`config.mk`:
```
export PLATFORM = asap7
export DESIGN_NAME = rda_sum_collector
export DESIGN_NICKNAME = d
export VERILOG_FILES = /design/src/rtl/rda_pkg.sv /design/src/rtl/rda_res_fifo.sv /design/src/rtl/rda_sum_collector.sv
export SDC_FILE = /design/constraint.sdc
export NUM_CORES = 1
export LEC_CHECK = 0
export BUFFER_PORTS_ARGS = -buffer_cell BUFx2_ASAP7_75t_R
export CAP_MARGIN = 10
export CORE_AREA = 1 1 29.4 21.1
export CORNER = TC
export DETAILED_ROUTE_END_ITERATION = 10
export DIE_AREA = 0 0 30.4 22.1
export PLACE_DENSITY = 0.83
export SYNTH_ARGS = -nofsm -noshare
export SYNTH_HDL_FRONTEND = slang
export SYNTH_SLANG_ARGS = --single-unit
```
`constraint.sdc`:
```
# times in ps, capacitances in fF
create_clock -name clk -period 465 [get_ports clk]
set_input_delay 23.25 -clock clk [delete_from_list [all_inputs] [get_ports clk]]
set_output_delay 23.25 -clock clk [all_outputs]
set_load 3 [all_outputs]
```
`src/rtl/rda_pkg.sv`:
```
// -----------------------------------------------------------------------------
// rda_pkg
// Shared definitions for the RDA sum collector slice.
//   - KPG_K / KPG_P / KPG_G : 8-bit ASCII codes for kill / propagate / generate
//   - RDA_LAT               : default ppc pipeline latency (clock edges)
//   - RDA_DEPTH             : default result FIFO depth
//   - rda_res_t             : one buffered result {sum, cout, err}
//   - kpg_encode()          : per-bit operand pair -> k/p/g code
// -----------------------------------------------------------------------------
package rda_pkg;

  localparam logic [7:0] KPG_K = 8'h6B;  // "k"
  localparam logic [7:0] KPG_P = 8'h70;  // "p"
  localparam logic [7:0] KPG_G = 8'h67;  // "g"

  localparam int RDA_LAT   = 6;
  localparam int RDA_DEPTH = 8;

  typedef struct packed {
    logic [31:0] sum;
    logic        cout;
    logic        err;
  } rda_res_t;

  localparam int RDA_RES_W = $bits(rda_res_t);

  // Both bits set generates a carry, both clear kills it, otherwise the
  // incoming carry is propagated.
  function automatic logic [7:0] kpg_encode(input logic a, input logic b);
    logic [7:0] code;
    if (a && b) begin
      code = KPG_G;
    end else if (!a && !b) begin
      code = KPG_K;
    end else begin
      code = KPG_P;
    end
    return code;
  endfunction

endpackage

```
`src/rtl/rda_res_fifo.sv`:
```
// -----------------------------------------------------------------------------
// rda_res_fifo
// Synchronous first-in/first-out buffer for packed rda_res_t results.
// The head entry is presented combinationally on o_data; a write into an
// empty FIFO therefore becomes visible one cycle later (no bypass path).
// Simultaneous write and read are allowed in every state, including full.
//
// Ports:
//   clk      in  : clock
//   rst      in  : synchronous reset, active low (clears pointers/count)
//   i_wr     in  : push i_data at the next edge
//   i_data   in  : entry to push
//   i_rd     in  : pop the head entry at the next edge (ignored when empty)
//   o_data   out : head entry (undefined contents when empty)
//   o_full   out : DEPTH entries held
//   o_empty  out : no entries held
// -----------------------------------------------------------------------------
module rda_res_fifo
  import rda_pkg::*;
#(
  parameter int DEPTH = RDA_DEPTH
) (
  input  logic                 clk,
  input  logic                 rst,
  input  logic                 i_wr,
  input  logic [RDA_RES_W-1:0] i_data,
  input  logic                 i_rd,
  output logic [RDA_RES_W-1:0] o_data,
  output logic                 o_full,
  output logic                 o_empty
);

  localparam int            AW   = (DEPTH > 1) ? $clog2(DEPTH) : 1;
  localparam int            CW   = $clog2(DEPTH + 1);
  localparam logic [AW-1:0] LAST = AW'(DEPTH - 1);

  logic [RDA_RES_W-1:0] r_mem [DEPTH];
  logic [AW-1:0]        r_wr_ptr;
  logic [AW-1:0]        r_rd_ptr;
  logic [CW-1:0]        r_count;

  logic w_do_wr;
  logic w_do_rd;

  assign o_full  = (r_count == CW'(DEPTH));
  assign o_empty = (r_count == '0);

  // A pop frees a slot in the same edge, so a push into a full FIFO is
  // accepted when it coincides with a pop.
  assign w_do_rd = i_rd && !o_empty;
  assign w_do_wr = i_wr && (!o_full || w_do_rd);

  assign o_data = r_mem[r_rd_ptr];

  // Storage array carries no reset; only the pointers define validity.
  always_ff @(posedge clk) begin
    if (w_do_wr) begin
      r_mem[r_wr_ptr] <= i_data;
    end
  end

  always_ff @(posedge clk) begin
    if (!rst) begin
      r_wr_ptr <= '0;
      r_rd_ptr <= '0;
      r_count  <= '0;
    end else begin
      if (w_do_wr) begin
        r_wr_ptr <= (r_wr_ptr == LAST) ? '0 : r_wr_ptr + AW'(1);
      end
      if (w_do_rd) begin
        r_rd_ptr <= (r_rd_ptr == LAST) ? '0 : r_rd_ptr + AW'(1);
      end
      case ({w_do_wr, w_do_rd})
        2'b10:   r_count <= r_count + CW'(1);
        2'b01:   r_count <= r_count - CW'(1);
        default: r_count <= r_count;
      endcase
    end
  end

  // Upstream credit accounting must make an unmatched push into a full
  // FIFO impossible; losing a result here would be silent otherwise.
  a_no_overflow : assert property (@(posedge clk) disable iff (!rst)
    !(i_wr && o_full && !i_rd));

endmodule

```
`src/rtl/rda_sum_collector.sv`:
```
// -----------------------------------------------------------------------------
// rda_sum_collector
// Issue/collect shell around the RDA prefix pipeline (ppc). Operand pairs are
// encoded into per-bit k/p/g codes for ppc, each issued slot is tracked through
// the fixed ppc latency, and the returned prefix states are turned into a
// 32-bit sum plus carry-out. Results queue in an order-preserving FIFO behind
// a valid/ready port; a credit counter stops issue before the FIFO could
// overflow.
//
// Optional feature macro: RDA_SUM_CHECK_EN
//   defined   : each result carries err = (any prefix state not "k"/"g") or
//               (decoded sum != c + d), presented on out_err.
//   undefined : no checker logic, out_err is constant 0.
//
// Ports:
//   clk        in        : clock, shared with ppc
//   rst        in        : synchronous reset, active low, shared with ppc
//   in_valid   in        : operand pair valid
//   in_ready   out       : operand pair accepted when in_valid && in_ready
//   in_a,in_b  in  [31:0]: addends
//   ppc_x      out [255:0]: per-bit k/p/g codes, bit i at [8*i +: 8]
//   ppc_a,ppc_b out [31:0]: operands carried through ppc
//   ppc_y      in  [255:0]: prefix carry states, bit i at [8*i +: 8]
//   ppc_c,ppc_d in  [31:0]: operands returned from ppc
//   out_valid  out       : result valid
//   out_ready  in        : consumer accepts the result
//   out_sum    out [31:0]: (a + b) mod 2^32
//   out_cout   out       : carry out of bit 31
//   out_err    out       : checker flag (see macro above)
// -----------------------------------------------------------------------------
module rda_sum_collector
  import rda_pkg::*;
#(
  parameter int LAT   = RDA_LAT,
  parameter int DEPTH = RDA_DEPTH
) (
  input  logic         clk,
  input  logic         rst,
  input  logic         in_valid,
  output logic         in_ready,
  input  logic [31:0]  in_a,
  input  logic [31:0]  in_b,
  output logic [255:0] ppc_x,
  output logic [31:0]  ppc_a,
  output logic [31:0]  ppc_b,
  input  logic [255:0] ppc_y,
  input  logic [31:0]  ppc_c,
  input  logic [31:0]  ppc_d,
  output logic         out_valid,
  input  logic         out_ready,
  output logic [31:0]  out_sum,
  output logic         out_cout,
  output logic         out_err
);

  localparam int OW = $clog2(DEPTH + 1);

  logic           w_in_fire;
  logic           w_out_fire;
  logic [LAT-1:0] r_vsr;
  logic [OW-1:0]  r_occ;

  logic [31:0]    w_gen;
  logic [31:0]    w_sum;
  logic           w_cout;
  logic           w_err;
  rda_res_t       w_wr_res;
  rda_res_t       w_head;
  logic           w_empty;
  logic           w_unused_full;

  // ---------------------------------------------------------------------------
  // Issue side
  // ---------------------------------------------------------------------------
  assign w_in_fire = in_valid && in_ready;

  // Encoding runs every cycle; ppc carries whatever is on the inputs and
  // only slots marked in r_vsr are decoded on the way back.
  genvar gi;
  generate
    for (gi = 0; gi < 32; gi++) begin : g_enc
      assign ppc_x[8*gi +: 8] = kpg_encode(in_a[gi], in_b[gi]);
    end
  endgenerate

  assign ppc_a = in_a;
  assign ppc_b = in_b;

  // Valid tracker: r_vsr[LAT-1] lines up with the cycle in which
  // ppc_y/c/d hold the result of a fired slot.
  always_ff @(posedge clk) begin
    if (!rst) begin
      r_vsr <= '0;
    end else begin
      r_vsr[0] <= w_in_fire;
      for (int i = 1; i < LAT; i++) begin
        r_vsr[i] <= r_vsr[i-1];
      end
    end
  end

  // Credit counter: counts every result from issue until it is popped, so
  // the FIFO always has room for everything still inside ppc.
  always_ff @(posedge clk) begin
    if (!rst) begin
      r_occ <= '0;
    end else begin
      case ({w_in_fire, w_out_fire})
        2'b10:   r_occ <= r_occ + OW'(1);
        2'b01:   r_occ <= r_occ - OW'(1);
        default: r_occ <= r_occ;
      endcase
    end
  end

  // Gated by rst so that in_ready is low throughout reset, even on the
  // first cycle before r_occ has been cleared.
  assign in_ready = rst && (r_occ < OW'(DEPTH));

  // ---------------------------------------------------------------------------
  // Collect side
  // ---------------------------------------------------------------------------
  // Prefix state "g" at bit i means a carry leaves bit i.
  generate
    for (gi = 0; gi < 32; gi++) begin : g_dec
      assign w_gen[gi] = (ppc_y[8*gi +: 8] == KPG_G);
    end
  endgenerate

  assign w_sum  = ppc_c ^ ppc_d ^ {w_gen[30:0], 1'b0};
  assign w_cout = w_gen[31];

`ifdef RDA_SUM_CHECK_EN
  logic [31:0] w_bad_state;
  logic [31:0] w_ref_sum;

  // With no carry-in every prefix must have resolved to kill or generate.
  generate
    for (gi = 0; gi < 32; gi++) begin : g_chk
      assign w_bad_state[gi] = !((ppc_y[8*gi +: 8] == KPG_K) ||
                                 (ppc_y[8*gi +: 8] == KPG_G));
    end
  endgenerate

  assign w_ref_sum = ppc_c + ppc_d;
  assign w_err     = (|w_bad_state) || (w_sum != w_ref_sum);
`else
  assign w_err = 1'b0;
`endif

  assign w_wr_res.sum  = w_sum;
  assign w_wr_res.cout = w_cout;
  assign w_wr_res.err  = w_err;

  rda_res_fifo #(
    .DEPTH (DEPTH)
  ) u_res_fifo (
    .clk     (clk),
    .rst     (rst),
    .i_wr    (r_vsr[LAT-1]),
    .i_data  (w_wr_res),
    .i_rd    (w_out_fire),
    .o_data  (w_head),
    .o_full  (w_unused_full),
    .o_empty (w_empty)
  );

  // ---------------------------------------------------------------------------
  // Result port: zero whenever nothing valid is presented (and during reset).
  // ---------------------------------------------------------------------------
  assign out_valid  = rst && !w_empty;
  assign w_out_fire = out_valid && out_ready;
  assign out_sum    = out_valid ? w_head.sum : '0;
  assign out_cout   = out_valid && w_head.cout;

`ifdef RDA_SUM_CHECK_EN
  assign out_err = out_valid && w_head.err;
`else
  logic w_unused_err;
  assign w_unused_err = w_head.err;
  assign out_err      = 1'b0;
`endif

endmodule

```
# == After elaboration in Yosys (flattened, before gate mapping) ==
# Memory sizes are Yosys's and may differ from the RTL's. A register that Yosys moved wholly into a read port is not among the register bits.
# Cells that the tools add are included.
# classes
reduce_logical,141
bitwise_logic,2
n_addsub,6
n_eq_ne,39
magnitude_cmp,1
muxes,73
# ops
op,count
$mux 5,64
$eq 8x7->1 const B,32
$logic_and 1x1->1,71
$logic_not 1->1,66
$xor 32x32->32,2
$mux 32,1
$pmux 4 s2,2
$mux 3,4
$add 4x1->4 const B,2
$sub 4x1->4 const B,2
$add 3x1->3 const B,2
$eq 3x3->1 const B,2
$eq 2x1->1 const B,2
$eq 2x2->1 const B,2
$eq 4x4->1 const B,1
$logic_not 4->1,1
$lt 4x4->1 const B,1
$reduce_bool 2->1,2
$mux 1,2
$logic_or 1x1->1,1
# totals
register_bits,20
mem_count,1
input_bits,388
ramBits,264
wordCells,268
out_inout_bits,356
# mem_list
name,words,word_bits,read_ports,rd_ports_with_merged_regs,wr,line_no,source
u_res_fifo.r_mem,8,33,1,1,1,rda_res_fifo.sv:37,logic [RDA_RES_W-1:0] r_mem [DEPTH];

# == Logic depth before layout (Yosys ltp) ==
# Gate-level depths: netlist (run 1).
# depth
ltp_word,9
ltp_mapped,9
mapped_depth_nobuf,7

# == Hierarchy ==
# From an unflattened synthesis (run 1), not the netlist that was laid out.
# hier_totals
hier_cells,2219
hier_area_um2,257.760
# modules_own_cells
mod,seq_area_each_um2,cells_per_inst,n_inst,area_each_um2
rda_res_fifo,83.106,1582,1,199.644
rda_sum_collector,2.916,637,1,58.116

# == Least setup slack after synthesis (run 1) ==
# Ideal clock, no wire load.
# synth_timing
kind,reg2reg
start,reg u_res_fifo.r_count[3]
end,reg r_occ[2]
setup_time_ps,20.9
slack_ps,151.9
n_path_buf,2
path_stages_with_launch,10
arrival_time_ps,292.2
required_ps,444.1
period_less_slack_ps,313.1
path_cell_list,DFFHQNx1 BUFx3 AND4x1 BUFx2 NOR3x1 FAx1 INVx1 OA211x2 AO211x2 OAI21x1
# synth_via
elab_chain_len,6
word_cells_on_any_way,8
cone_classes,eq/ne (2); mux (1); reduce/logical (5)
# synth_rtl
element,line_no,source
"start, declared",rda_res_fifo.sv:40,logic [CW-1:0] r_count;
"start signal, assigned",rda_res_fifo.sv:75,2'b10: r_count <= r_count + CW'(1);
"start signal, assigned",rda_res_fifo.sv:76,2'b01: r_count <= r_count - CW'(1);
"start signal, assigned",rda_res_fifo.sv:77,default: r_count <= r_count;
$logic_not 4->1 (*),rda_res_fifo.sv:46,assign o_empty = (r_count == '0);
$logic_not 1->1 (*),rda_sum_collector.sv:171,assign out_valid = rst && !w_empty;
$logic_and 1x1->1 (*),rda_sum_collector.sv:171,
$logic_and 1x1->1 (*),rda_sum_collector.sv:172,assign w_out_fire = out_valid && out_ready;
$eq 2x1->1 / $eq 2x2->1 (equally long branches),rda_sum_collector.sv:108,"case ({w_in_fire, w_out_fire})"
$pmux 4 s2 / $reduce_bool 2->1 (equally long branches),-,
"end signal, assigned",rda_sum_collector.sv:109,2'b10: r_occ <= r_occ + OW'(1);
"end signal, assigned",rda_sum_collector.sv:110,2'b01: r_occ <= r_occ - OW'(1);
"end signal, assigned",rda_sum_collector.sv:111,default: r_occ <= r_occ;
"end, declared",rda_sum_collector.sv:61,logic [OW-1:0] r_occ;
# Every way passes the cells marked *; elsewhere a longest branch is shown, timed or not.
# A chain may end at the register's enable or synchronous reset.

==> results by group, run 1 <==
Hold path
  – Worst hold path type: primary input to register
  – Hold path depth: 4
  – Worst hold start: in_valid

Synthesis
  – XOR/XNOR share of the synthesized area: 3.90%
  – Ys flop type: DFFHQNx1
  – #FFs+latches synth: 287
  – Sequential area share after synthesis: between 20% and 30%
  – Yosys cell types: 31
  – Adder-cell share of the synthesized area: less than 1%
  – Synthesized area: 279 um2
  – FFs w/ async S/R, synth: 0%
  – Syn Area/Cell: roughly 0.13 um2
  – Ys Warns: 1
  – Simple-gate share of the synthesized area: 17.9%
  – Compound-gate portion of the synthesized area: between 30% and 40%
  – Syn Inst Count: about 2.2k
  – Largest family of logic cells by synthesized area: compound AO/OA/AOI/OAI gates

Cells and area
  – Reg area: approximately 84 um2
  – Fin util: between 50 and 60%
  – Fill count: about 2.7k
  – Diodes inserted: 0
  – Share of cells above drive strength 1: around 46%
  – Most frequent cells in the layout: BUFx2 (656), INVx1 (340), DFFHQNx1 (283)
  – Final Non-Filler Cells: about 2.9k
  – Nets@finish: between 3k and 4k
  – Layout area overhead: 14.8%
  – Combined area of the multi-input logic cells: 154 um2
  – Most common cell after layout, fill and taps aside: BUFx2

Status
  – Failing checks: negative setup slack
  – Status: finished, violations left

Clock tree
  – Clock Pin Slew Worst Setup and Hold Paths: 18 ps
  – Post-CTS setup buffers: 0
  – TritonCTS clock tree: done
  – Root buf cell: BUFx8
  – Worst-Skew Late Latency: 86 ps
  – Total CTS buffers: 16
  – CTS max path bufs: 3
  – H-tree lvl count: 1
  – Sink Count: between 200 and 300

Global route
  – Number of global-route vias before repair: between 20k and 25k
  – First-pass GRT wire length: between 10 and 15 mm
  – Overall routing resource usage: 11.5%
  – Grt ovf: 0
  – Largest net degree at the start of global routing: 64

Timing
  – Final Hold Fails: 0
  – Fin. max-slew vios: 0
  – Final worst setup slack: -17.1 ps
  – Post-layout min period: between 400 and 500 ps
  – Slew HR: around 48%
  – Worst hold slack: roughly 2.6 ps
  – Max Clock Freq: 2070 MHz
  – Final setup fails: 7
  – Worst slew pin tran: approximately 160 ps
  – Fin crit share: 104%
  – Clock Skew: around 8.4 ps
  – RSZ-0062 raised after global routing: false
  – Setup TNS: -66.7 ps

Placement
  – Port Buffers: between 600 and 700
  – Routability cong.: between 0.5 and 0.6
  – Dpl hpwl: roughly 5 mm
  – Placed cell count: ~2.8k

Critical path
  – WP data arrival: about 460 ps
  – R2R depth: 4
  – CP required: about 440 ps
  – Worst R2R Start: u_res_fifo.r_count[2]
  – Startpoint types: register
  – Worst setup EP type: output pin
  – Crit path max fanout: 60
  – Flop2flop setup slack: 94 ps
  – Crit Path Class: register to output pin

Routing
  – Routed vias: between 20k and 25k
  – Routed len/inst: 2.37 um
  – M3 wire length: a little under 3 mm
  – Pre-antenna DRT Iters: 4
  – Remaining antenna violation count after routing: 0
  – M2 wire length: 2.48 mm
  – Total Wirelength: about 6.8 mm
  – M4 wire len: around 940 um
  – Top sig layer: M6
  – Via-per-instance ratio: 7.46
  – DRT iter0 DRCs: between 300 and 400
  – Drt drc: 0

Floorplanning
  – Die Area: roughly 670 um2
  – Core area: 566 um2
  – Width of the die: 30.4 um
  – Io pins: 744
  – Initial Util: 49.3%
  – Die Y: approximately 22 um
  – Row count: 74

Power
  – Pwr per Cell Area: a little under 6000 mW/mm2
  – Peak supply drop: between 3 and 4 mV
  – Final Total Pwr: around 1.9 mW
  – Pleak: 267 nW

Flow run
  – Max Cap Viol: 0
-- Yosys cell counts (2+ instances only) --
cell	instances	area, um2
BUFx2	338	24.6
NOR2x1	45	3.94
INVx1	342	15.0
XOR2x2	2	0.321
OA31x2	249	54.5
AOI211x1	2	0.350
FAx1	2	0.408
AND4x1	69	7.04
OA211x2	136	15.9
OR2x2	2	0.175
OR4x1	4	0.408
OA21x2	12	1.22
AO211x2	4	0.933
OR3x1	71	6.21
AND3x1	78	6.82
XNOR2x2	66	10.6
AO21x1	172	15.0
AOI21x1	36	4.20
BUFx3	16	1.40
OAI21x1	4	0.467
AND2x2	40	3.50
BUFx6f	3	0.437
NAND3x1	2	0.321
DFFHQNx1	287	83.7
NAND2x1	243	21.3
-- per-stage QoR --
| stage | setup slack, ps | instance area (um2) |
|---|---|---|
| 2_1_floorplan | 152 | 283 |
| 3_3_place_gp | 116 | 313 |
| 3_5_place_dp | 110 | 313 |
| 4_1_cts | 25.0 | 321 |
| 5_1_grt | 5.78 | 321 |
| 6_report | -17.1 | 321 |
-- kinds of logic after synthesis --
family          count (synthesis)
compound gates                617
xor+xnor                       68
fa+ha+maj                       2
buf+inv                       699
flops                         287
other cells                     2
simple gates                  556
-- area by class of cell --
type / instances / area share [%]
clock buffer: 26 / 2.03
clock inverter: 2 / 0.150
inverter: 342 / 4.67
multi-input combinational: 1243 / 48.0
sequential: 287 / 26.1
tap: 186 / 1.69
tie: 97 / 1.32
timing repair buffer: 687 / 16.0
-- per-layer routing --
| metal | global-route usage (%) | vias up |
|---|---|---|
| M1 | - | 8093 |
| M7 | 0 | - |
| M3 | 21.2 | 1833 |
| M4 | 3.83 | 583 |
| M6 | 0 | 0 |
| M2 | 28.0 | 10900 |
| M5 | 3.66 | 4 |
-- repair_timing --
| item | 4_1_cts | 5_1_grt |
|---|---|---|
| hold endpoints to repair | 19 | 0 |
| hold buffers | 7 | 0 |
| resized for setup | 0 | 0 |
-- report_power, final --
| part | leakage, nW | total (mW) | switching (mW) | internal [mW] |
|---|---|---|---|---|
| logic | 192 | 0.506 | 0.238 | 0.268 |
| registers | 64.8 | 0.837 | 0.0388 | 0.798 |
| clock network | 10.3 | 0.552 | 0.257 | 0.295 |
-- flip-flops by register name, indices dropped and copies added (netlist names), named ones only --
signal	cells
u_res_fifo.r_rd_ptr	3
u_res_fifo.r_wr_ptr	3
r_vsr	6
r_occ	4
u_res_fifo.r_count	4
u_res_fifo.r_mem	264
-- critical path: stages, from the launching register on --
cell,delay [ps]
DFFHQNx3,119
BUFx10,64
OA211x2,57
OR3x1,30
AND3x1,21
BUFx2,25
-- final timing paths --
path | to
worst min register to register | r_vsr[1]
worst min-delay path | r_vsr[0]
worst max register to register | u_res_fifo.r_mem[6][4]
worst max-delay path | out_sum[8]
Note: power is estimated with default switching activity, not from simulation.
==> inputs of run 2 (changes only) <==
- CORE_AREA: 1 1 29.4 21.1 -> 1 1 30 21.5
- DIE_AREA: 0 0 30.4 22.1 -> 0 0 31 22.5
- clock period: 465 -> 440 ps (I/O delays scaled with it)
==> results by group, run 2 (synthesis gave the netlist of run 1 again) <==
Status
  – Status: finished, violations left
  – Failing checks: negative setup slack

Power
  – Pwr per Cell Area: 6180 mW/mm2 (+4.7%)
  – Pleak: 267 nW (-0.11%)
  – Peak supply drop: 3.25 mV (-16%)

Clock tree
  – Worst-Skew Late Latency: 86 ps (about the same)
  – Root buf cell: BUFx8
  – Sink Count: 287 (unchanged)
  – TritonCTS clock tree: done
  – Post-CTS setup buffers: 0 (unchanged)
  – Total CTS buffers: 16 (unchanged)
  – Clock Pin Slew Worst Setup and Hold Paths: 17 ps (about the same)
  – H-tree lvl count: 1 (unchanged)
  – CTS max path bufs: 3 (unchanged)

Critical path
  – R2R depth: 5 (+1)
  – CP required: 418 ps (-24 ps)
  – Startpoint types: register
  – Crit-path cells: BUFx6f > OA211x2 > OR3x1 > AND3x1 > BUFx2
  – Flop2flop setup slack: 73 ps (-21 ps)
  – Crit Path Class: register to output pin
  – WP buf/inv: 2 (unchanged)
  – Worst setup EP type: output pin
  – Critical R2R Capture: u_res_fifo.r_mem[1][12]
  – CP endpoint: out_sum[15]
  – Worst R2R Start: u_res_fifo.r_count[0]
  – Worst path depth: 5 (unchanged)
  – Slowest-stage cell, CP: DFFHQNx3
  – Crit path largest cell delay: 77 ps (-42 ps)
  – WP data arrival: 431 ps (-28 ps)
  – Crit path max fanout: 100 (+67%)
  – CP delay by family, top: flip-flops

Global route
  – Grt ovf: 0 (unchanged)
  – Global-route M4 utilization: 3.77% (-0.061 points)
  – Number of global-route vias before repair: 20.7k (+0.37%)
  – Largest net degree at the start of global routing: 101 (+58%)
  – Grt M2 use: 26.6% (-1.4 points)
  – First-pass GRT wire length: 10.4 mm (+1.7%)
  – M3 Use GR: 21.1% (-0.098 points)
  – Overall routing resource usage: 11.3% (-0.28 points)
  – Grt peak-use layer: M2

Cells and area
  – Share of cells above drive strength 1: 46.0% (+0.060 points)
  – Nets@finish: 3067 (+0.098%)
  – Largest registers: u_res_fifo.r_mem: 264 flops, r_vsr: 6 flops
  – Max reg flops: 264 (unchanged)
  – Diodes inserted: 0 (unchanged)
  – Largest Register: u_res_fifo.r_mem
  – Most frequent cells in the layout: BUFx2 (661), INVx1 (340), DFFHQNx1 (283)
  – Combined area of the multi-input logic cells: 154 um2 (unchanged)
  – Most common cell after layout, fill and taps aside: BUFx2
  – Fill count: 2735 (+3.2%)
  – Layout area overhead: 14.8% (about the same)
  – Final Non-Filler Cells: 2875 (+0.17%)
  – Reg area: 83.8 um2 (unchanged)
  – Final Cell Area: 321 um2 (about the same)

Floorplanning
  – Die Y: 22.5 um (+1.8%)
  – Io pins: 744 (unchanged)
  – Initial Util: 47.7% (-1.7 points)
  – Width of the die: 31 um (+2.0%)
  – Core area: 586 um2 (+3.5%)
  – Row count: 75 (+1.4%)
  – Die Area: 698 um2 (+3.8%)

Timing
  – Slew HR: 21.0% (-27 points)
  – Fin. max-slew vios: 0 (unchanged)
  – Final setup fails: 5 (-2)
  – Final Hold Fails: 0 (unchanged)
  – Post-layout min period: 453 ps
  – Worst hold slack: 2.33 ps (-0.227 ps)
  – RSZ-0062 raised after global routing: false
  – Worst slew pin tran: 253 ps (+87.8 ps)
  – Fin crit share: 103%
  – Clock Skew: 8.21 ps (-0.237 ps)
  – Max Clock Freq: between 2000 and 2500 MHz
  – Final worst setup slack: -12.5 ps (+4.58 ps)
  – Setup TNS: -50.4 ps (+16.3 ps)

Placement
  – Placed cell count: 2838 (+0.11%)
  – Setup WS pre-CTS: 84.4 ps (-25.8 ps)
  – Dpl hpwl: 5.13 mm (+2.4%)
  – Port Buffers: 646 (unchanged)
  – Post-placement cell area: 313 um2 (about the same)
  – Routability cong.: 0.628 (+4.8%)

Hold path
  – Worst hold path type: primary input to register

Routing
  – Drt drc: 0 (unchanged)
  – Pre-antenna DRT Iters: 6 (+2)
  – Total Wirelength: 6.92 mm (+1.6%)
  – Remaining antenna violation count after routing: 0 (unchanged)
  – Routed vias: 21.8k (+1.7%)
  – Via-per-instance ratio: 7.58 (+1.5%)
  – DRT iter0 DRCs: 362 (-5.0%)
  – Routed len/inst: 2.41 um (+1.4%)

Flow run
  – Max Cap Viol: 0 (unchanged)
==> run 2: tightest hold or removal path, stage by stage <==
cell    delay, ps
BUFx2          14
BUFx2          17
INVx1           8
AND4x1         17
OA31x2         23
==> run 2: area by class of cell <==
type                            instances  share of cell area [%]
Multi-Input combinational cell       1243                    48.1
Sequential cell                       287                    26.1
Timing Repair Buffer                  690                    16.1
Inverter                              342                    4.67
Clock buffer                           26                    1.91
Tap cell                              188                    1.71
Tie cell                               97                    1.32
Clock inverter                          2                   0.132
==> run 2: where the power goes <==
group	total [mW]	switching [mW]	internal (mW)
Combinational	0.538	0.254	0.283
Sequential	0.884	0.0399	0.844
Clock	0.561	0.271	0.290
Total	1.98	0.565	1.42
==> run 2: how the worst min path moves through the flow <==
stage | startpoint | to | slack [ps] | cells after the start
CTS | in_valid | r_occ[3] | 0.3 | 5
floorplan | in_valid | r_vsr[0] | 48 | 2
global route | in_valid | r_occ[3] | 1 | 5
global placement | r_vsr[2] | r_vsr[3] | 49 | 1
detailed placement | r_vsr[0] | r_vsr[1] | 49 | 1
finish | in_valid | r_occ[3] | 2 | 5
==> run 2: metal layers <==
metal  part of all wire (%)  wire (um)
M6                    0.014          1
M4                       13        909
M7                        0          0
M5                      7.2        500
M3                       44       3030
M2                       36       2470
==> run 2: what timing repair did <==
item | 4_1_cts | 5_1_grt
gates resized for setup | 0 | 0
hold buffers | 9 | 0
endpoints found under the hold margin | 23 | 0
==> run 2: through the flow <==
step           utilization [%]  total power [mW]
4_1_cts                   54.7              1.98
2_1_floorplan                -              1.32
5_1_grt                   54.7              2.03
3_5_place_dp              53.5              1.44
6_report                  54.7              1.98
3_3_place_gp              53.5              1.43
==> inputs of run 3 (changes only) <==
- MAX_ROUTING_LAYER: default -> M5
==> results by group, run 3 (synthesis gave the netlist of run 1 again) <==
Critical path
  – Crit path largest cell delay: 77 ps (about the same)
  – Flop2flop setup slack: 85 ps (+12 ps)
  – Worst R2R Start: u_res_fifo.r_count[3]
  – CP delay by family, top: flip-flops
  – Critical R2R Capture: r_occ[2]
  – WP data arrival: 394 ps (-37 ps)
  – Crit Path Class: register to output pin
  – CP endpoint: out_sum[17]
  – WP buf/inv: 2 (unchanged)
  – Slowest-stage cell, CP: DFFHQNx3
  – Crit path max fanout: 100 (unchanged)
  – Worst setup EP type: output pin
  – Startpoint types: register
  – Crit-path cells: BUFx6f > OA211x2 > OR3x1 > AND3x1 > BUFx2
  – R2R depth: 7 (+2)
  – Worst path depth: 5 (unchanged)
  – CP required: 418 ps (about the same)

Floorplanning
  – Row count: 75 (unchanged)
  – Width of the die: 31 um (unchanged)
  – Core area: 586 um2 (unchanged)
  – Io pins: 744 (unchanged)
  – Initial Util: 47.7% (unchanged)
  – Die Y: 22.5 um (unchanged)
  – Die Area: 698 um2 (unchanged)

Power
  – Clock power frac: 28.3% (about the same)
  – Switching share of power: 28.7% (+0.16 points)
  – Final Total Pwr: 1.98 mW (about the same)
  – Peak supply drop: 2.88 mV (-11%)
  – Seq pwr share: 44.6% (about the same)
  – P_int: 1.41 mW (-0.21%)
  – Switching pwr: 0.569 mW (+0.57%)
  – Pwr per Cell Area: 6190 mW/mm2 (about the same)
  – Pleak: 267 nW (about the same)
  – Combinational share of power: 27.2% (about the same)

Global route
  – Grt ovf: 0 (unchanged)
  – First-pass GRT wire length: 10.4 mm (-0.17%)
  – Largest net degree at the start of global routing: 101 (unchanged)
  – Overall routing resource usage: 14.6% (+3.4 points)
  – Number of global-route vias before repair: 20.7k (+0.26%)

Routing
  – Total Wirelength: 6.89 mm (-0.38%)
  – Drt drc: 0 (unchanged)
  – Routed len/inst: 2.40 um (-0.38%)
  – Pre-antenna DRT Iters: 6 (unchanged)
  – Via-per-instance ratio: 7.53 (-0.67%)
  – M3 wire length: 2.99 mm (-1.3%)
  – Remaining antenna violation count after routing: 0 (unchanged)
  – M2 wire length: 2.51 mm (+1.3%)
  – M4 wire len: 872 um (-4.1%)
  – Routed vias: 21.6k (-0.67%)
  – DRT iter0 DRCs: 401 (+11%)

Hold path
  – Hold path depth: 4 (-1)
  – Worst hold path type: primary input to register

Cells and area
  – Final Cell Area: 320 um2 (about the same)
  – Fill count: 2720 (-0.55%)
  – Largest Register: u_res_fifo.r_mem
  – Fin util: 54.7% (about the same)
  – Max reg flops: 264 (unchanged)
  – Share of cells above drive strength 1: 46.0% (unchanged)
  – Nets@finish: 3067 (unchanged)
  – Diodes inserted: 0 (unchanged)
  – Largest registers: u_res_fifo.r_mem: 264 flops, r_vsr: 6 flops
  – Layout area overhead: 14.7% (about the same)
  – Most frequent cells in the layout: BUFx2 (659), INVx1 (340), DFFHQNx1 (283)
  – Most common cell after layout, fill and taps aside: BUFx2

Timing
  – Fin. max-slew vios: 0 (unchanged)
  – Max Clock Freq: 2410 MHz (+8.9%)
  – Slew HR: 38.3% (+17 points)
  – Final setup fails: 0 (-5)
  – Setup TNS: 0 ps (+50.4 ps)
  – Fin crit share: 94.4% (-8.4 points)
  – Clock Skew: 9.01 ps (+0.810 ps)
  – RSZ-0062 raised after global routing: false
  – Final Hold Fails: 0 (unchanged)
  – Post-layout min period: 416 ps (-36.9 ps)
  – Worst slew pin tran: 197 ps (-55.4 ps)

Clock tree
  – CTS max path bufs: 3 (unchanged)
  – Clock Pin Slew Worst Setup and Hold Paths: 21 ps (+4 ps)
  – Total CTS buffers: 16 (unchanged)
  – Root buf cell: BUFx8
  – H-tree lvl count: 1 (unchanged)
  – TritonCTS clock tree: done
  – Post-CTS setup buffers: 0 (unchanged)
  – Worst-Skew Late Latency: 87 ps (about the same)
  – Sink Count: 287 (unchanged)

Status
  – Status: finished clean

Flow run
  – Max Cap Viol: 0 (unchanged)

Placement
  – Routability cong.: 0.686 (+9.3%)
  – Port Buffers: 646 (unchanged)
  – Dpl hpwl: 5.13 mm (about the same)
  – Post-placement cell area: 313 um2 (about the same)
[run 3: layout make-up]
cell class,count,area (um2),share of cell area [%]
inverters,342,15.0,4.68
well taps,188,5.48,1.71
clock inverters,4,0.394,0.123
tie cells,97,4.24,1.32
multi-input cells,1243,154,48.1
repair buffers,690,51.5,16.1
clock buffers,24,5.98,1.87
flip-flops and latches,287,83.8,26.1
[run 3: worst min-delay path by stage]
stage          startpoint                     end
2_1_floorplan    in_valid                r_vsr[0]
3_3_place_gp     r_vsr[1]                r_vsr[2]
3_5_place_dp     r_vsr[2]                r_vsr[3]
4_1_cts        ppc_y[251]  u_res_fifo.r_mem[7][0]
5_1_grt        ppc_y[251]  u_res_fifo.r_mem[7][0]
6_report       ppc_y[251]  u_res_fifo.r_mem[6][0]
[run 3: per-stage QoR]
step	setup slack, ps	hold WS [ps]	std cells
finish	24.4	3.22	2875
global route	15.6	3.48	2875
CTS	18.2	1.06	2875
detailed placement	91.1	49.5	2838
global placement	94.3	49.3	2838
floorplan	127	47.9	2326
[run 3: worst min-delay path: stages]
cell	delay [ps]
BUFx2	13
INVx1	6
AND4x1	31
OA21x2	34
[run 3: power by group through the flow]
stage	Sequential, mW	Combinational, mW	Clock [mW]
2_1_floorplan	0.906	0.415	0
3_3_place_gp	0.909	0.525	0
3_5_place_dp	0.910	0.534	0
4_1_cts	0.886	0.538	0.562
5_1_grt	0.886	0.561	0.583
6_report	0.884	0.539	0.561
[run 3: per-layer routing]
layer	part of all wire, %	vias up	global-route usage [%]
M1	-	8099	-
M2	36	11000	27.0
M3	43	1879	20.9
M4	13	611	3.24
M5	7.5	0	4.18
M6	0	0	-
M7	0	-	-
[run 3: repair_timing]
item | in CTS | in global routing
endpoints found under the setup margin | 0 | 3
gates resized for setup | 0 | 1
hold buffers | 9 | 0
endpoints found under the hold margin | 23 | 0
